===== config.mk =====
export PLATFORM = ihp-sg13g2
export DESIGN_NAME = morra_match_ctrl_flat
export DESIGN_NICKNAME = d
export VERILOG_FILES = /design/src/rtl/morra_pkg.sv /design/src/rtl/morra_match_ctrl_if.sv /design/src/rtl/morra_judge.sv /design/src/rtl/morra_match_ctrl.sv /design/src/flat_wrapper.sv
export SDC_FILE = /design/constraint.sdc
export NUM_CORES = 1
export LEC_CHECK = 0
export BUFFER_PORTS_ARGS = -buffer_cell sg13g2_buf_2
export CAP_MARGIN = 10
export CORE_ASPECT_RATIO = 1.2
export CORE_MARGIN = 18
export CORE_UTILIZATION = 35
export CTS_CLUSTER_SIZE = 7
export DETAILED_ROUTE_END_ITERATION = 12
export PLACE_DENSITY = 0.49
export SLEW_MARGIN = 0
export SYNTH_ARGS = -nofsm -noshare
export SYNTH_HDL_FRONTEND = slang
export SYNTH_SLANG_ARGS = --single-unit

===== constraint.sdc =====
create_clock -name clk -period 2.4 [get_ports clk]
set_input_delay 0.48 -clock clk [delete_from_list [all_inputs] [get_ports clk]]
set_output_delay 0.48 -clock clk [all_outputs]
set_load 0.01 [all_outputs]

===== src/rtl/morra_pkg.sv =====
// Shared encodings, FSM state type and match-length limits for the morra match controller.
// Imported by the judge and the top-level controller.
package morra_pkg;

    typedef enum logic [1:0] {
        MoveNone    = 2'b00,
        MoveSasso   = 2'b01,
        MoveCarta   = 2'b10,
        MoveForbice = 2'b11
    } move_e;

    typedef enum logic [1:0] {
        ResInvalid = 2'b00,
        ResP1      = 2'b01,
        ResP2      = 2'b10,
        ResDraw    = 2'b11
    } result_e;

    typedef enum logic [1:0] {
        StIdle,
        StWaitMoves,
        StJudge,
        StOver
    } state_e;

    localparam int unsigned MIN_MANCHE = 4;
    localparam int unsigned MAX_MANCHE = 19;

    function automatic logic beats(move_e a, move_e b);
        return ((a == MoveCarta)   && (b == MoveSasso))   ||
               ((a == MoveSasso)   && (b == MoveForbice)) ||
               ((a == MoveForbice) && (b == MoveCarta));
    endfunction

endpackage


===== src/rtl/morra_match_ctrl_if.sv =====
// Player/referee bus of the morra match controller: moves and start in, round/match results out.
// The master side drives moves and start; the slave side is the controller.
interface morra_match_ctrl_if;
    logic       INIZIA;
    logic [1:0] PRIMO;
    logic       PRIMO_VALID;
    logic [1:0] SECONDO;
    logic       SECONDO_VALID;
    logic [1:0] MANCHE;
    logic       MANCHE_VALID;
    logic [1:0] PARTITA;
    logic       FINE;
    logic [4:0] NUM_MANCHE;

    modport master (
        output INIZIA, PRIMO, PRIMO_VALID, SECONDO, SECONDO_VALID,
        input  MANCHE, MANCHE_VALID, PARTITA, FINE, NUM_MANCHE
    );

    modport slave (
        input  INIZIA, PRIMO, PRIMO_VALID, SECONDO, SECONDO_VALID,
        output MANCHE, MANCHE_VALID, PARTITA, FINE, NUM_MANCHE
    );
endinterface


===== src/rtl/morra_judge.sv =====
// Combinational round referee: two latched moves plus the current block give the round result.
// A none move, or the previous winner replaying its winning move, voids the round.
module morra_judge
    import morra_pkg::*;
(
    input  move_e   p1_move_i,
    input  move_e   p2_move_i,
    input  result_e block_who_i,
    input  move_e   block_move_i,
    output result_e result_o
);

    always_comb begin
        result_o = ResInvalid;
        if ((p1_move_i == MoveNone) || (p2_move_i == MoveNone)) begin
            result_o = ResInvalid;
        end else if ((block_who_i == ResP1) && (p1_move_i == block_move_i)) begin
            result_o = ResInvalid;
        end else if ((block_who_i == ResP2) && (p2_move_i == block_move_i)) begin
            result_o = ResInvalid;
        end else if (p1_move_i == p2_move_i) begin
            result_o = ResDraw;
        end else if (beats(p1_move_i, p2_move_i)) begin
            result_o = ResP1;
        end else begin
            result_o = ResP2;
        end
    end

endmodule


===== src/rtl/morra_match_ctrl.sv =====
// Morra match controller: latches one move per player, judges the round, keeps score and
// declares the match result on a two-win lead (after MIN_MANCHE rounds) or at the round limit.
module morra_match_ctrl #(
    parameter int unsigned MIN_MANCHE = morra_pkg::MIN_MANCHE
) (
    input logic               clk,
    input logic               rst_n,
    morra_match_ctrl_if.slave bus
);
    import morra_pkg::*;

    state_e     state_q, state_d;
    move_e      p1_move_q, p1_move_d, p2_move_q, p2_move_d;
    logic       p1_vld_q, p1_vld_d, p2_vld_q, p2_vld_d;
    result_e    block_who_q, block_who_d;
    move_e      block_move_q, block_move_d;
    logic [4:0] w1_q, w1_d, w2_q, w2_d;
    logic [4:0] num_q, num_d, max_q, max_d;
    result_e    manche_q, manche_d, partita_q, partita_d;
    logic       manche_valid_q, manche_valid_d, fine_q, fine_d;
    result_e    judge_res;

    morra_judge u_judge (
        .p1_move_i   (p1_move_q),
        .p2_move_i   (p2_move_q),
        .block_who_i (block_who_q),
        .block_move_i(block_move_q),
        .result_o    (judge_res)
    );

    always_comb begin
        state_d        = state_q;
        p1_move_d      = p1_move_q;
        p2_move_d      = p2_move_q;
        p1_vld_d       = p1_vld_q;
        p2_vld_d       = p2_vld_q;
        block_who_d    = block_who_q;
        block_move_d   = block_move_q;
        w1_d           = w1_q;
        w2_d           = w2_q;
        num_d          = num_q;
        max_d          = max_q;
        manche_d       = manche_q;
        manche_valid_d = 1'b0;
        partita_d      = partita_q;
        fine_d         = fine_q;

        unique case (state_q)
            StIdle: ;
            StWaitMoves: begin
                if (!p1_vld_q && bus.PRIMO_VALID) begin
                    p1_vld_d  = 1'b1;
                    p1_move_d = move_e'(bus.PRIMO);
                end
                if (!p2_vld_q && bus.SECONDO_VALID) begin
                    p2_vld_d  = 1'b1;
                    p2_move_d = move_e'(bus.SECONDO);
                end
                if (p1_vld_d && p2_vld_d) state_d = StJudge;
            end
            StJudge: begin
                manche_d       = judge_res;
                manche_valid_d = 1'b1;
                p1_vld_d       = 1'b0;
                p2_vld_d       = 1'b0;
                p1_move_d      = MoveNone;
                p2_move_d      = MoveNone;
                state_d        = StWaitMoves;
                if (judge_res != ResInvalid) begin
                    num_d = num_q + 5'd1;
                    if (judge_res == ResP1) begin
                        w1_d         = w1_q + 5'd1;
                        block_who_d  = ResP1;
                        block_move_d = p1_move_q;
                    end else if (judge_res == ResP2) begin
                        w2_d         = w2_q + 5'd1;
                        block_who_d  = ResP2;
                        block_move_d = p2_move_q;
                    end else begin
                        block_who_d  = ResInvalid;
                        block_move_d = MoveNone;
                    end
                end
                // Lead compared on zero-extended operands so a deficit can never wrap into a lead.
                if ((num_d >= 5'(MIN_MANCHE)) && ({1'b0, w1_d} >= ({1'b0, w2_d} + 6'd2))) begin
                    partita_d = ResP1;
                end else if ((num_d >= 5'(MIN_MANCHE)) &&
                             ({1'b0, w2_d} >= ({1'b0, w1_d} + 6'd2))) begin
                    partita_d = ResP2;
                end else if (num_d == max_q) begin
                    partita_d = (w1_d > w2_d) ? ResP1 : (w2_d > w1_d) ? ResP2 : ResDraw;
                end
                if (partita_d != ResInvalid) begin
                    fine_d  = 1'b1;
                    state_d = StOver;
                end
            end
            StOver: ;
            default: state_d = StIdle;
        endcase

        // Start wins over everything in the same cycle, including move strobes.
        if (bus.INIZIA) begin
            state_d        = StWaitMoves;
            max_d          = 5'({bus.PRIMO, bus.SECONDO}) + 5'd4;
            p1_vld_d       = 1'b0;
            p2_vld_d       = 1'b0;
            p1_move_d      = MoveNone;
            p2_move_d      = MoveNone;
            block_who_d    = ResInvalid;
            block_move_d   = MoveNone;
            w1_d           = 5'd0;
            w2_d           = 5'd0;
            num_d          = 5'd0;
            manche_d       = ResInvalid;
            manche_valid_d = 1'b0;
            partita_d      = ResInvalid;
            fine_d         = 1'b0;
        end
    end

    always_ff @(posedge clk) begin
        if (!rst_n) begin
            state_q        <= StIdle;
            p1_move_q      <= MoveNone;
            p2_move_q      <= MoveNone;
            p1_vld_q       <= 1'b0;
            p2_vld_q       <= 1'b0;
            block_who_q    <= ResInvalid;
            block_move_q   <= MoveNone;
            w1_q           <= 5'd0;
            w2_q           <= 5'd0;
            num_q          <= 5'd0;
            max_q          <= 5'd4;
            manche_q       <= ResInvalid;
            manche_valid_q <= 1'b0;
            partita_q      <= ResInvalid;
            fine_q         <= 1'b0;
        end else begin
            state_q        <= state_d;
            p1_move_q      <= p1_move_d;
            p2_move_q      <= p2_move_d;
            p1_vld_q       <= p1_vld_d;
            p2_vld_q       <= p2_vld_d;
            block_who_q    <= block_who_d;
            block_move_q   <= block_move_d;
            w1_q           <= w1_d;
            w2_q           <= w2_d;
            num_q          <= num_d;
            max_q          <= max_d;
            manche_q       <= manche_d;
            manche_valid_q <= manche_valid_d;
            partita_q      <= partita_d;
            fine_q         <= fine_d;
        end
    end

    assign bus.MANCHE       = manche_q;
    assign bus.MANCHE_VALID = manche_valid_q;
    assign bus.PARTITA      = partita_q;
    assign bus.FINE         = fine_q;
    assign bus.NUM_MANCHE   = num_q;

endmodule

===== src/flat_wrapper.sv =====
// flat-port wrapper written by rule: the top's interface ports become plain ports
module morra_match_ctrl_flat import morra_pkg::*;
#(
    parameter int unsigned MIN_MANCHE = morra_pkg::MIN_MANCHE
)
  (clk, rst_n, bus_INIZIA, bus_PRIMO, bus_PRIMO_VALID, bus_SECONDO, bus_SECONDO_VALID, bus_MANCHE, bus_MANCHE_VALID, bus_PARTITA, bus_FINE, bus_NUM_MANCHE);
  morra_match_ctrl_if bus_i ();
  input logic clk;
  input logic rst_n;
  input wire logic [$bits(bus_i.INIZIA)-1:0] bus_INIZIA;
  input wire logic [$bits(bus_i.PRIMO)-1:0] bus_PRIMO;
  input wire logic [$bits(bus_i.PRIMO_VALID)-1:0] bus_PRIMO_VALID;
  input wire logic [$bits(bus_i.SECONDO)-1:0] bus_SECONDO;
  input wire logic [$bits(bus_i.SECONDO_VALID)-1:0] bus_SECONDO_VALID;
  output wire logic [$bits(bus_i.MANCHE)-1:0] bus_MANCHE;
  output wire logic [$bits(bus_i.MANCHE_VALID)-1:0] bus_MANCHE_VALID;
  output wire logic [$bits(bus_i.PARTITA)-1:0] bus_PARTITA;
  output wire logic [$bits(bus_i.FINE)-1:0] bus_FINE;
  output wire logic [$bits(bus_i.NUM_MANCHE)-1:0] bus_NUM_MANCHE;
  assign bus_i.INIZIA = bus_INIZIA;
  assign bus_i.PRIMO = bus_PRIMO;
  assign bus_i.PRIMO_VALID = bus_PRIMO_VALID;
  assign bus_i.SECONDO = bus_SECONDO;
  assign bus_i.SECONDO_VALID = bus_SECONDO_VALID;
  assign bus_MANCHE = bus_i.MANCHE;
  assign bus_MANCHE_VALID = bus_i.MANCHE_VALID;
  assign bus_PARTITA = bus_i.PARTITA;
  assign bus_FINE = bus_i.FINE;
  assign bus_NUM_MANCHE = bus_i.NUM_MANCHE;
  morra_match_ctrl #(.MIN_MANCHE(MIN_MANCHE)) u_core (.clk(clk), .rst_n(rst_n), .bus(bus_i));
endmodule

==> impl_metrics.json, run 1 <==
{
  "status": "finished clean",
  "max_cap_viol_count": 0,
  "h-tree-depth": 3,
  "dp_cells": 487,
  "dp_slack_ns": 0.224,
  "drt_iter0_drc": 165,
  "power.switching_mw": 0.212,
  "synth_top_area_cell": "dfrbpq_1",
  "clk_latency_ns": 0.24,
  "finalCritPeriodShare_pct": 92.5,
  "final_common_cell": "nor2_1",
  "clk_path_buf_depth": 2,
  "seqPwrFrac_pct": 70.0,
  "initial_utilization_pct": 36.2,
  "worst_hold_path_type": "reg2reg",
  "p_int_mw": 1.03,
  "drv_fanout": 0,
  "worst_slack_ns": 0.179,
  "hold_viol": 0,
  "cp-end-kind": "flop",
  "fmax_ghz": 0.450,
  "utilization_pct": 39.6,
  "power_frac_comb_pct": 5.3,
  "worstPathArrival_ns": 2.33,
  "reg2reg_depth": 13,
  "grt_overflow": 0,
  "grt_max_degree": 9,
  "drcViolationCount": 0,
  "synth.yosys.seq_area_share_pct": 32.5,
  "ys_warn_count": 1,
  "io_buffers": 19,
  "antenna_found_initial": 0,
  "rows": 36,
  "synth-main-ff-cell": "dfrbpq_1",
  "taps": 0,
  "whs_path_depth": 2,
  "syn2layout_area_growth_pct": 9.32,
  "die_area_mm2": 0.0269,
  "path_max_fanout": 6,
  "nNetsFinal": 514,
  "dpl.hpwl_um": 9030,
  "ys_top_cells_by_area": "dfrbpq_1 33%, nor2_1 7.1%, a21oi_1 5.6%",
  "max_slew.worst_pin.slew_ns": 0.398,
  "vdd_drop_max_uv": 2090,
  "setup_viol": 0,
  "clock_sinks": 38,
  "dr.pass1.iters": 4,
  "cts_buffers": 9,
  "stdcell_count": 505,
  "diodes": 0,
  "fin_crit_ns": 2.22,
  "synth_top_area_share_pct": 32.5,
  "swShare_pct": 17.1,
  "power_density_mw_per_mm2": 198,
  "start_kind": "flop",
  "fillers": 1061,
  "syn_area_mm2": 0.00572,
  "die_h_um": 176,
  "netlist_instances": 434,
  "syn_area_per_cell_um2": 13.2,
  "grt_pass1_wl_um": 18600,
  "maxSlewHeadroom_pct": 84.1,
  "ys_ff_latch": 38,
  "core_region_area_mm2": 0.0158,
  "p_leak_nw": 607,
  "drt_wl_total_um": 11700,
  "vias": 3025,
  "place_congestion": 0.469,
  "drive_gt1_share_pct": 9.70,
  "path_class": "reg2reg",
  "clockPowerShare_pct": 24.7,
  "clkTransAtPathRegs_ns": 0.05,
  "required_ns": 2.50,
  "cts-root-buf": "buf_4",
  "grt_usage_pct": 6.09,
  "fin_skew_ns": 0.0115,
  "ios": 20,
  "tritoncts": "done",
  "rsz0062_at_grt": "false",
  "fin_setup_tns_ns": 0,
  "final_cell_mix": "56 x nor2_1, 38 x dfrbpq_1, 38 x tiehi, 35 x a21oi_1, 32 x buf_1",
  "drv_slew": 0,
  "via_per_inst": 5.99,
  "fp.dieW_um": 153,
  "grt_pass1_vias": 3065,
  "wl_per_cell_um": 23.1,
  "antenna_left": 0,
  "hold_buffers": 0,
  "yosysUniqueCellTypes": 38
}
## what timing repair did
action	CTS	global route
resized for setup	0	1
endpoints found under the setup margin	0	4
setup buffers	0	7
## sequential cells by signal, indices dropped and copies added, names as in the netlist, 5 cells and up
register               count
u_core.max_q               5
u_core.bus.NUM_MANCHE      5
u_core.w2_q                5
u_core.w1_q                5
## power by group through the flow
stage | Combinational [mW] | Sequential (mW) | Clock [mW]
floorplan | 0.0498 | 0.875 | 0
CTS | 0.0650 | 0.866 | 0.325
global placement | 0.0647 | 0.878 | 0
detailed placement | 0.0649 | 0.878 | 0
finish | 0.0660 | 0.867 | 0.306
global route | 0.0751 | 0.866 | 0.348
## through the flow
stage	hold slack, ns	area, um^2	total power [mW]
after floorplan	0.285	5990	0.925
after global placement	0.281	6050	0.943
after detailed placement	0.290	6050	0.943
after CTS	0.302	6190	1.26
after global routing	0.311	6250	1.29
final	0.296	6250	1.24
## kinds of logic (layout without fill, tap and decap cells)
group / count (synthesis) / count (layout) / share of synthesized area, %
AOI/OAI and AO/OA: 99 / 99 / 17.7
xor gates and xnor gates: 30 / 30 / 7.61
buffers and inverters: 55 / 89 / 8.44
DFF: 38 / 38 / 32.5
muxes: 3 / 3 / 0.952
other: 1 / 38 / 0.127
and+or+nand+nor: 208 / 208 / 32.7
## Yosys cell counts, drive strengths merged, types with 3 or more instances
master,number
nor2,59
a21oi,39
dfrbpq,38
buf,34
nand2,33
o21ai,31
nand3,30
inv,21
xnor2,20
nand2b,17
a22oi,14
nor4,10
or2,10
xor2,10
a21o,9
nand4,9
nor3,9
nor2b,8
nand3b,7
a221oi,6
and2,6
and3,3
mux2,3
or3,3
## layout make-up
cell class | instances | area, um^2 | share of cell area [%]
inverter | 21 | 122 | 1.94
timing repair buffer | 57 | 484 | 7.75
tie | 38 | 276 | 4.41
sequential | 38 | 1860 | 29.8
multi-input combinational | 340 | 3370 | 53.9
clock inverter | 2 | 10.9 | 0.174
clock buffer | 9 | 131 | 2.09
## final timing paths
kind / startpoint / to / slack [ns]
min reg2reg: u_core.bus.MANCHE[0] / u_core.bus.MANCHE[0] / 0.30
max: u_core.p2_move_q[0] / u_core.bus.PARTITA[0] / 0.18
min: u_core.bus.MANCHE[0] / u_core.bus.MANCHE[0] / 0.30
max reg2reg: u_core.p2_move_q[0] / u_core.bus.PARTITA[0] / 0.18
## routing by layer
layer | track usage [%] | vias to the layer above | routed length, um
Metal2 | 15.3 | 1358 | 6160
Metal5 | 0 | - | 0
Metal4 | 0 | 0 | 356
Metal1 | - | 1621 | -
Metal3 | 9.72 | 46 | 5140
## critical path, stage by stage (launching register included)
cell,delay (ns)
dfrbpq_1,0.23
buf_1,0.19
nand2b_1,0.11
mux2_1,0.15
a21oi_2,0.13
nand4_1,0.18
buf_1,0.11
xnor2_1,0.14
o21ai_1,0.18
nand2_2,0.15
nor4_2,0.19
or4_2,0.16
nand2_2,0.05
a221oi_1,0.12
(Power assumes the default switching activity.)
==> run 2: changes to the inputs <==
Settings changed: SYNTH_HIERARCHICAL set to 1.
==> run 2 against run 1 <==
Net effect:
- clock skew shrank 0.0056 ns
- clock power shrank 5%
- cell count grew 2.8%
- largest power group unchanged
==> impl_metrics.json, run 2 <==
{
  "metal2Wirelength_um": 6670,
  "hold_buffers": 0,
  "cts_buffers": 9,
  "tritoncts": "done",
  "fin_hold_ws_ns": 0.291,
  "critPathMaxStageDelay_ns": 0.24,
  "synth_commonest_cells": "52 x nor2_1, 43 x nand2_1, 39 x a21oi_1, 38 x dfrbpq_1, 33 x o21ai_1",
  "startpoint": "u_core/block_move_q[1]",
  "cp_common_cell": "a21oi_1",
  "synth_comb_area_leader": "simple AND/OR/NAND/NOR gates",
  "ff2ff_setup_slack_ns": 0.13,
  "dp_cells": 498,
  "antenna_found_initial": 0,
  "drv_slew": 0,
  "maxSlewHeadroom_pct": 85.8,
  "die_h_um": 174,
  "syn_area_mm2": 0.00559,
  "worstPathCellList": "o21ai_1 > nand2b_1 > a221oi_1 > nor2b_2 > nand3b_1 > buf_4 > o21ai_1 > a21oi_1 > or4_1 > a22oi_1 > a221oi_1 > buf_2 > a21oi_1 > and4_1 > a21oi_1",
  "fillers": 1044,
  "ios": 20,
  "path_max_fanout": 7,
  "synth_xor_area_share_pct": 5.97,
  "slowest_stage": "or4_1",
  "synthSimpleGateAreaFrac_pct": 33.2,
  "diodes": 0,
  "route.metal3.wl_um": 4610,
  "dpl.hpwl_um": 9290,
  "synth-main-ff-cell": "dfrbpq_1",
  "placed_area_mm2": 0.00611,
  "cp_top_family": "compound AO/OA/AOI/OAI gates",
  "path_depth": 15,
  "dr.pass1.iters": 4,
  "post-synth-top-count-cell": "nor2_1",
  "clk_latency_ns": 0.24,
  "synth_compound_area_share_pct": 19.8,
  "dp_slack_ns": 0.0159,
  "vias": 3116,
  "ys_ff_latch": 38,
  "critPathBufInv": 2,
  "ys_top_cells_by_area": "dfrbpq_1 33%, nor2_1 6.8%, a21oi_1 6.3%",
  "status": "finished clean",
  "drive_gt1_share_pct": 11.4,
  "grt_max_degree": 9,
  "initial_utilization_pct": 35.8,
  "max_cap_viol_count": 0,
  "clk_path_buf_depth": 2,
  "synth_top_area_cell": "dfrbpq_1",
  "fmax_ghz": 0.441,
  "fin_skew_ns": 0.00592,
  "syn2layout_area_growth_pct": 14.0,
  "fin_setup_tns_ns": 0,
  "io_buffers": 19,
  "final_common_cell": "nor2_1",
  "grt_pass1_wl_um": 18700,
  "place_congestion": 0.485,
  "cts-root-buf": "buf_4",
  "yosysUniqueCellTypes": 36,
  "ys_warn_count": 5,
  "wl_per_cell_um": 22.6,
  "power.total_mw": 1.22,
  "rows": 36,
  "reg2reg_depth": 15,
  "synth.yosys.seq_area_share_pct": 33.3,
  "design_area_mm2": 0.00637,
  "syn_area_per_cell_um2": 13.3,
  "nNetsFinal": 528,
  "setup_viol": 0,
  "utilization_pct": 40.8,
  "worstPathArrival_ns": 2.39,
  "cp-end-kind": "flop",
  "worst_slack_ns": 0.132,
  "stdcell_count": 519,
  "setup.worst_path.end": "u_core/state_q[1]",
  "drv_fanout": 0,
  "rsz0062_at_grt": "true",
  "grt_usage_pct": 6.14,
  "reg2reg_to": "u_core/state_q[1]",
  "taps": 0,
  "grt_pass1_vias": 3067,
  "drcViolationCount": 0,
  "power_density_mw_per_mm2": 191,
  "fp.dieW_um": 151,
  "h-tree-depth": 3,
  "final_cell_mix": "50 x nor2_1, 44 x buf_1, 43 x nand2_1, 38 x tiehi, 37 x a21oi_1",
  "drt_wl_total_um": 11700,
  "die_area_mm2": 0.0264,
  "antenna_left": 0,
  "grt_overflow": 0,
  "path_class": "reg2reg",
  "wl_metal4_um": 423,
  "required_ns": 2.52,
  "synth_top_area_share_pct": 33.3,
  "crit-reg2reg-launch": "u_core/block_move_q[1]",
  "worst_hold_path_type": "reg2reg",
  "vdd_drop_max_uv": 2990,
  "netlist_instances": 420,
  "clkTransAtPathRegs_ns": 0.04,
  "synthMuxAreaShare_pct": 1.33,
  "core_region_area_mm2": 0.0156,
  "drt_iter0_drc": 145,
  "fin_crit_ns": 2.27,
  "via_per_inst": 6.00,
  "max_slew.worst_pin.slew_ns": 0.357,
  "topRoutingLayerUsed": "Metal4",
  "finalCritPeriodShare_pct": 94.5,
  "start_kind": "flop",
  "clock_sinks": 38,
  "p_leak_nw": 586,
  "hold_viol": 0
}
run 2: power breakdown:
part	switching [mW]	internal [mW]	total (mW)
logic	0.0345	0.0231	0.0577
clock network	0.152	0.140	0.292
registers	0.00496	0.863	0.868
total	0.191	1.03	1.22
run 2: worst min-delay path by stage:
stage | start | endpoint | slack, ns | cells past startpoint
2_1_floorplan | u_core/max_q[4] | u_core/max_q[4] | 0.29 | 2
3_3_place_gp | u_core/bus.FINE | u_core/bus.FINE | 0.28 | 2
3_5_place_dp | u_core/bus.FINE | u_core/bus.FINE | 0.28 | 2
4_1_cts | u_core/bus.FINE | u_core/bus.FINE | 0.29 | 2
5_1_grt | u_core/bus.FINE | u_core/bus.FINE | 0.32 | 2
6_report | u_core/bus.FINE | u_core/bus.FINE | 0.29 | 2
run 2: final cells by class:
type                            count  area [um^2]  share of cell area [%]
Clock buffer                        9          131                    2.05
Clock inverter                      2         10.9                   0.171
Tie cell                           38          276                    4.33
Inverter                           17         92.5                    1.45
Multi-Input combinational cell    342         3400                    53.3
Timing Repair Buffer               73          593                    9.31
Sequential cell                    38         1870                    29.4
run 2: layer usage:
metal	vias up	track usage, %
Metal1	1650	-
Metal2	1389	17.0
Metal3	77	8.64
Metal4	0	0
Metal5	-	0
run 2: cell families after synthesis:
group,Yosys count
AND/OR/NAND/NOR,209
AO/OA/AOI/OAI,106
buffers and inverters,39
flip-flops,38
XOR/XNOR,23
multiplexers,4
other,1
run 2: tightest hold or removal path: cells and delay by family (launching register included):
kind               cells  cell delay [ns]
DFF                    1             0.18
AOI/OAI and AO/OA      1             0.04
and+or+nand+nor        1             0.04
run 2: timing repair:
item	CTS	global route
gates resized for setup	0	15
setup endpoints to repair	0	4
setup buffers	0	10
endpoints found under the hold margin	0	0
==> run 3: changes to the inputs <==
Clock period 2.4 ns to 2.7 ns, I/O delays scaled along.
==> run 3 against run 2 <==
Net effect:
- worst hold slack lost 0.0079 ns
- count of clock-buffer cells in the layout stayed put
- via count shrank 2.2%
- clock skew down 0.0011 ns
- register-to-register slack gained 0.14 ns
- clock power shrank 13%
- total power down 12%
- sequential power down 11%
- flip-flop and latch count stayed put
- critical endpoint unchanged
- largest power group unchanged
==> impl_metrics.json, run 3 (synthesized netlist as in run 2, its figures left out) <==
{
  "cts-root-buf": "buf_4",
  "final_common_cell": "nor2_1",
  "fin_skew_ns": 0.00486,
  "io_buffers": 19,
  "max_cap_viol_count": 0,
  "tritoncts": "done",
  "critPathBufInv": 3,
  "power.switching_mw": 0.163,
  "worstPathArrival_ns": 2.54,
  "antenna_found_initial": 0,
  "path_class": "reg2reg",
  "multi_input_area_mm2": 0.00338,
  "drcViolationCount": 0,
  "max_slew.worst_pin.slew_ns": 0.299,
  "clk_path_buf_depth": 2,
  "clock_sinks": 38,
  "fillers": 1050,
  "grt_pass1_wl_um": 19000,
  "seqPwrFrac_pct": 71.8,
  "taps": 0,
  "via_per_inst": 6.01,
  "vdd_drop_max_uv": 2780,
  "worstPathCellList": "o21ai_1 > nand2b_1 > a221oi_1 > and2_1 > buf_2 > buf_1 > or2_1 > nor2_1 > a221oi_1 > buf_2 > and3_1 > a221oi_1 > and4_1 > o21ai_1 > and4_1 > a21oi_1",
  "utilization_pct": 40.1,
  "drv_fanout": 0,
  "worst_hold_path_type": "reg2reg",
  "swShare_pct": 15.2,
  "syn2layout_area_growth_pct": 12.0,
  "slowest_stage": "dfrbpq_1",
  "drt_iter0_drc": 166,
  "diodes": 0,
  "fmax_ghz": 0.411,
  "final_cell_mix": "50 x nor2_1, 43 x nand2_1, 39 x a21oi_1, 38 x dfrbpq_1, 38 x tiehi",
  "fp.dieW_um": 151,
  "cts_buffers": 9,
  "status": "finished clean",
  "finalCritPeriodShare_pct": 90.1,
  "nNetsFinal": 516,
  "register_area_mm2": 0.00186,
  "power_frac_comb_pct": 4.6,
  "drv_slew": 0,
  "clkTransAtPathRegs_ns": 0.04,
  "wl_per_cell_um": 23.0,
  "grt_usage_pct": 6.22,
  "start_kind": "flop",
  "h-tree-depth": 3,
  "clk_latency_ns": 0.23,
  "drt_wl_total_um": 11700,
  "rows": 36,
  "die_area_mm2": 0.0264,
  "vias": 3049,
  "dr.pass1.iters": 4,
  "initial_utilization_pct": 35.8,
  "power_density_mw_per_mm2": 172,
  "critPathMaxStageDelay_ns": 0.25,
  "cp_top_family": "simple AND/OR/NAND/NOR gates",
  "required_ns": 2.81,
  "fin_crit_ns": 2.43,
  "place_congestion": 0.498,
  "antenna_left": 0,
  "cp-end-kind": "flop",
  "p_leak_nw": 593,
  "hold_viol": 0,
  "dpl.hpwl_um": 9280,
  "grt_overflow": 0,
  "ios": 20,
  "setup_viol": 0,
  "core_region_area_mm2": 0.0156,
  "p_int_mw": 0.911,
  "power.total_mw": 1.08,
  "clockPowerShare_pct": 23.6,
  "cp_common_cell": "a221oi_1",
  "die_h_um": 174,
  "path_max_fanout": 8,
  "drive_gt1_share_pct": 9.47,
  "hold_buffers": 0,
  "maxSlewHeadroom_pct": 88.1,
  "grt_pass1_vias": 3018,
  "grt_max_degree": 9
}
-- run 3: per-stage QoR --
step                      TNS (ns)  hold WS, ns  std cells  setup slack, ns  area [um^2]
after detailed placement         0        0.278        487            0.171         6020
after CTS                        0        0.290        498            0.155         6160
after global routing      -0.00747        0.310        507         -0.00747         6260
after floorplan                  0        0.287        457            0.662         5860
after global placement           0        0.280        487            0.197         6020
final                            0        0.283        507            0.267         6260
-- run 3: cell type report --
class | count | area share (%)
Clock buffer | 9 | 2.09
Clock inverter | 2 | 0.174
Multi-Input combinational cell | 342 | 54.0
Timing Repair Buffer | 61 | 8.03
Inverter | 17 | 1.51
Tie cell | 38 | 4.41
Sequential cell | 38 | 29.7
-- run 3: final timing paths --
path,from,end,slack [ns],cells past startpoint
max,u_core/block_move_q[1],u_core/state_q[1],0.27,16
min,u_core/bus.FINE,u_core/bus.FINE,0.28,2
max reg2reg,u_core/block_move_q[1],u_core/state_q[1],0.27,16
min reg2reg,u_core/bus.FINE,u_core/bus.FINE,0.28,2
-- run 3: what timing repair did --
item	in CTS	in global routing
endpoints found under the setup margin	0	4
setup buffers	0	9
gates resized for setup	0	6
-- run 3: routing by layer --
metal | GRT usage (%) | wire length, um | vias up
Metal5 | 0 | 0 | -
Metal1 | - | - | 1626
Metal2 | 17.6 | 6580 | 1345
Metal4 | 0.156 | 660 | 0
Metal3 | 8.33 | 4420 | 78
-- run 3: tightest hold or removal path, cell delays in order (launching register included) --
cell,delay (ns)
dfrbpq_1,0.18
nand2_1,0.03
o21ai_1,0.04
-- run 3: power groups by stage --
stage | registers, mW | clock network, mW | logic (mW)
floorplan | 0.780 | 0 | 0.0343
global placement | 0.781 | 0 | 0.0491
detailed placement | 0.781 | 0 | 0.0493
CTS | 0.771 | 0.264 | 0.0494
global route | 0.771 | 0.287 | 0.0574
finish | 0.772 | 0.253 | 0.0500
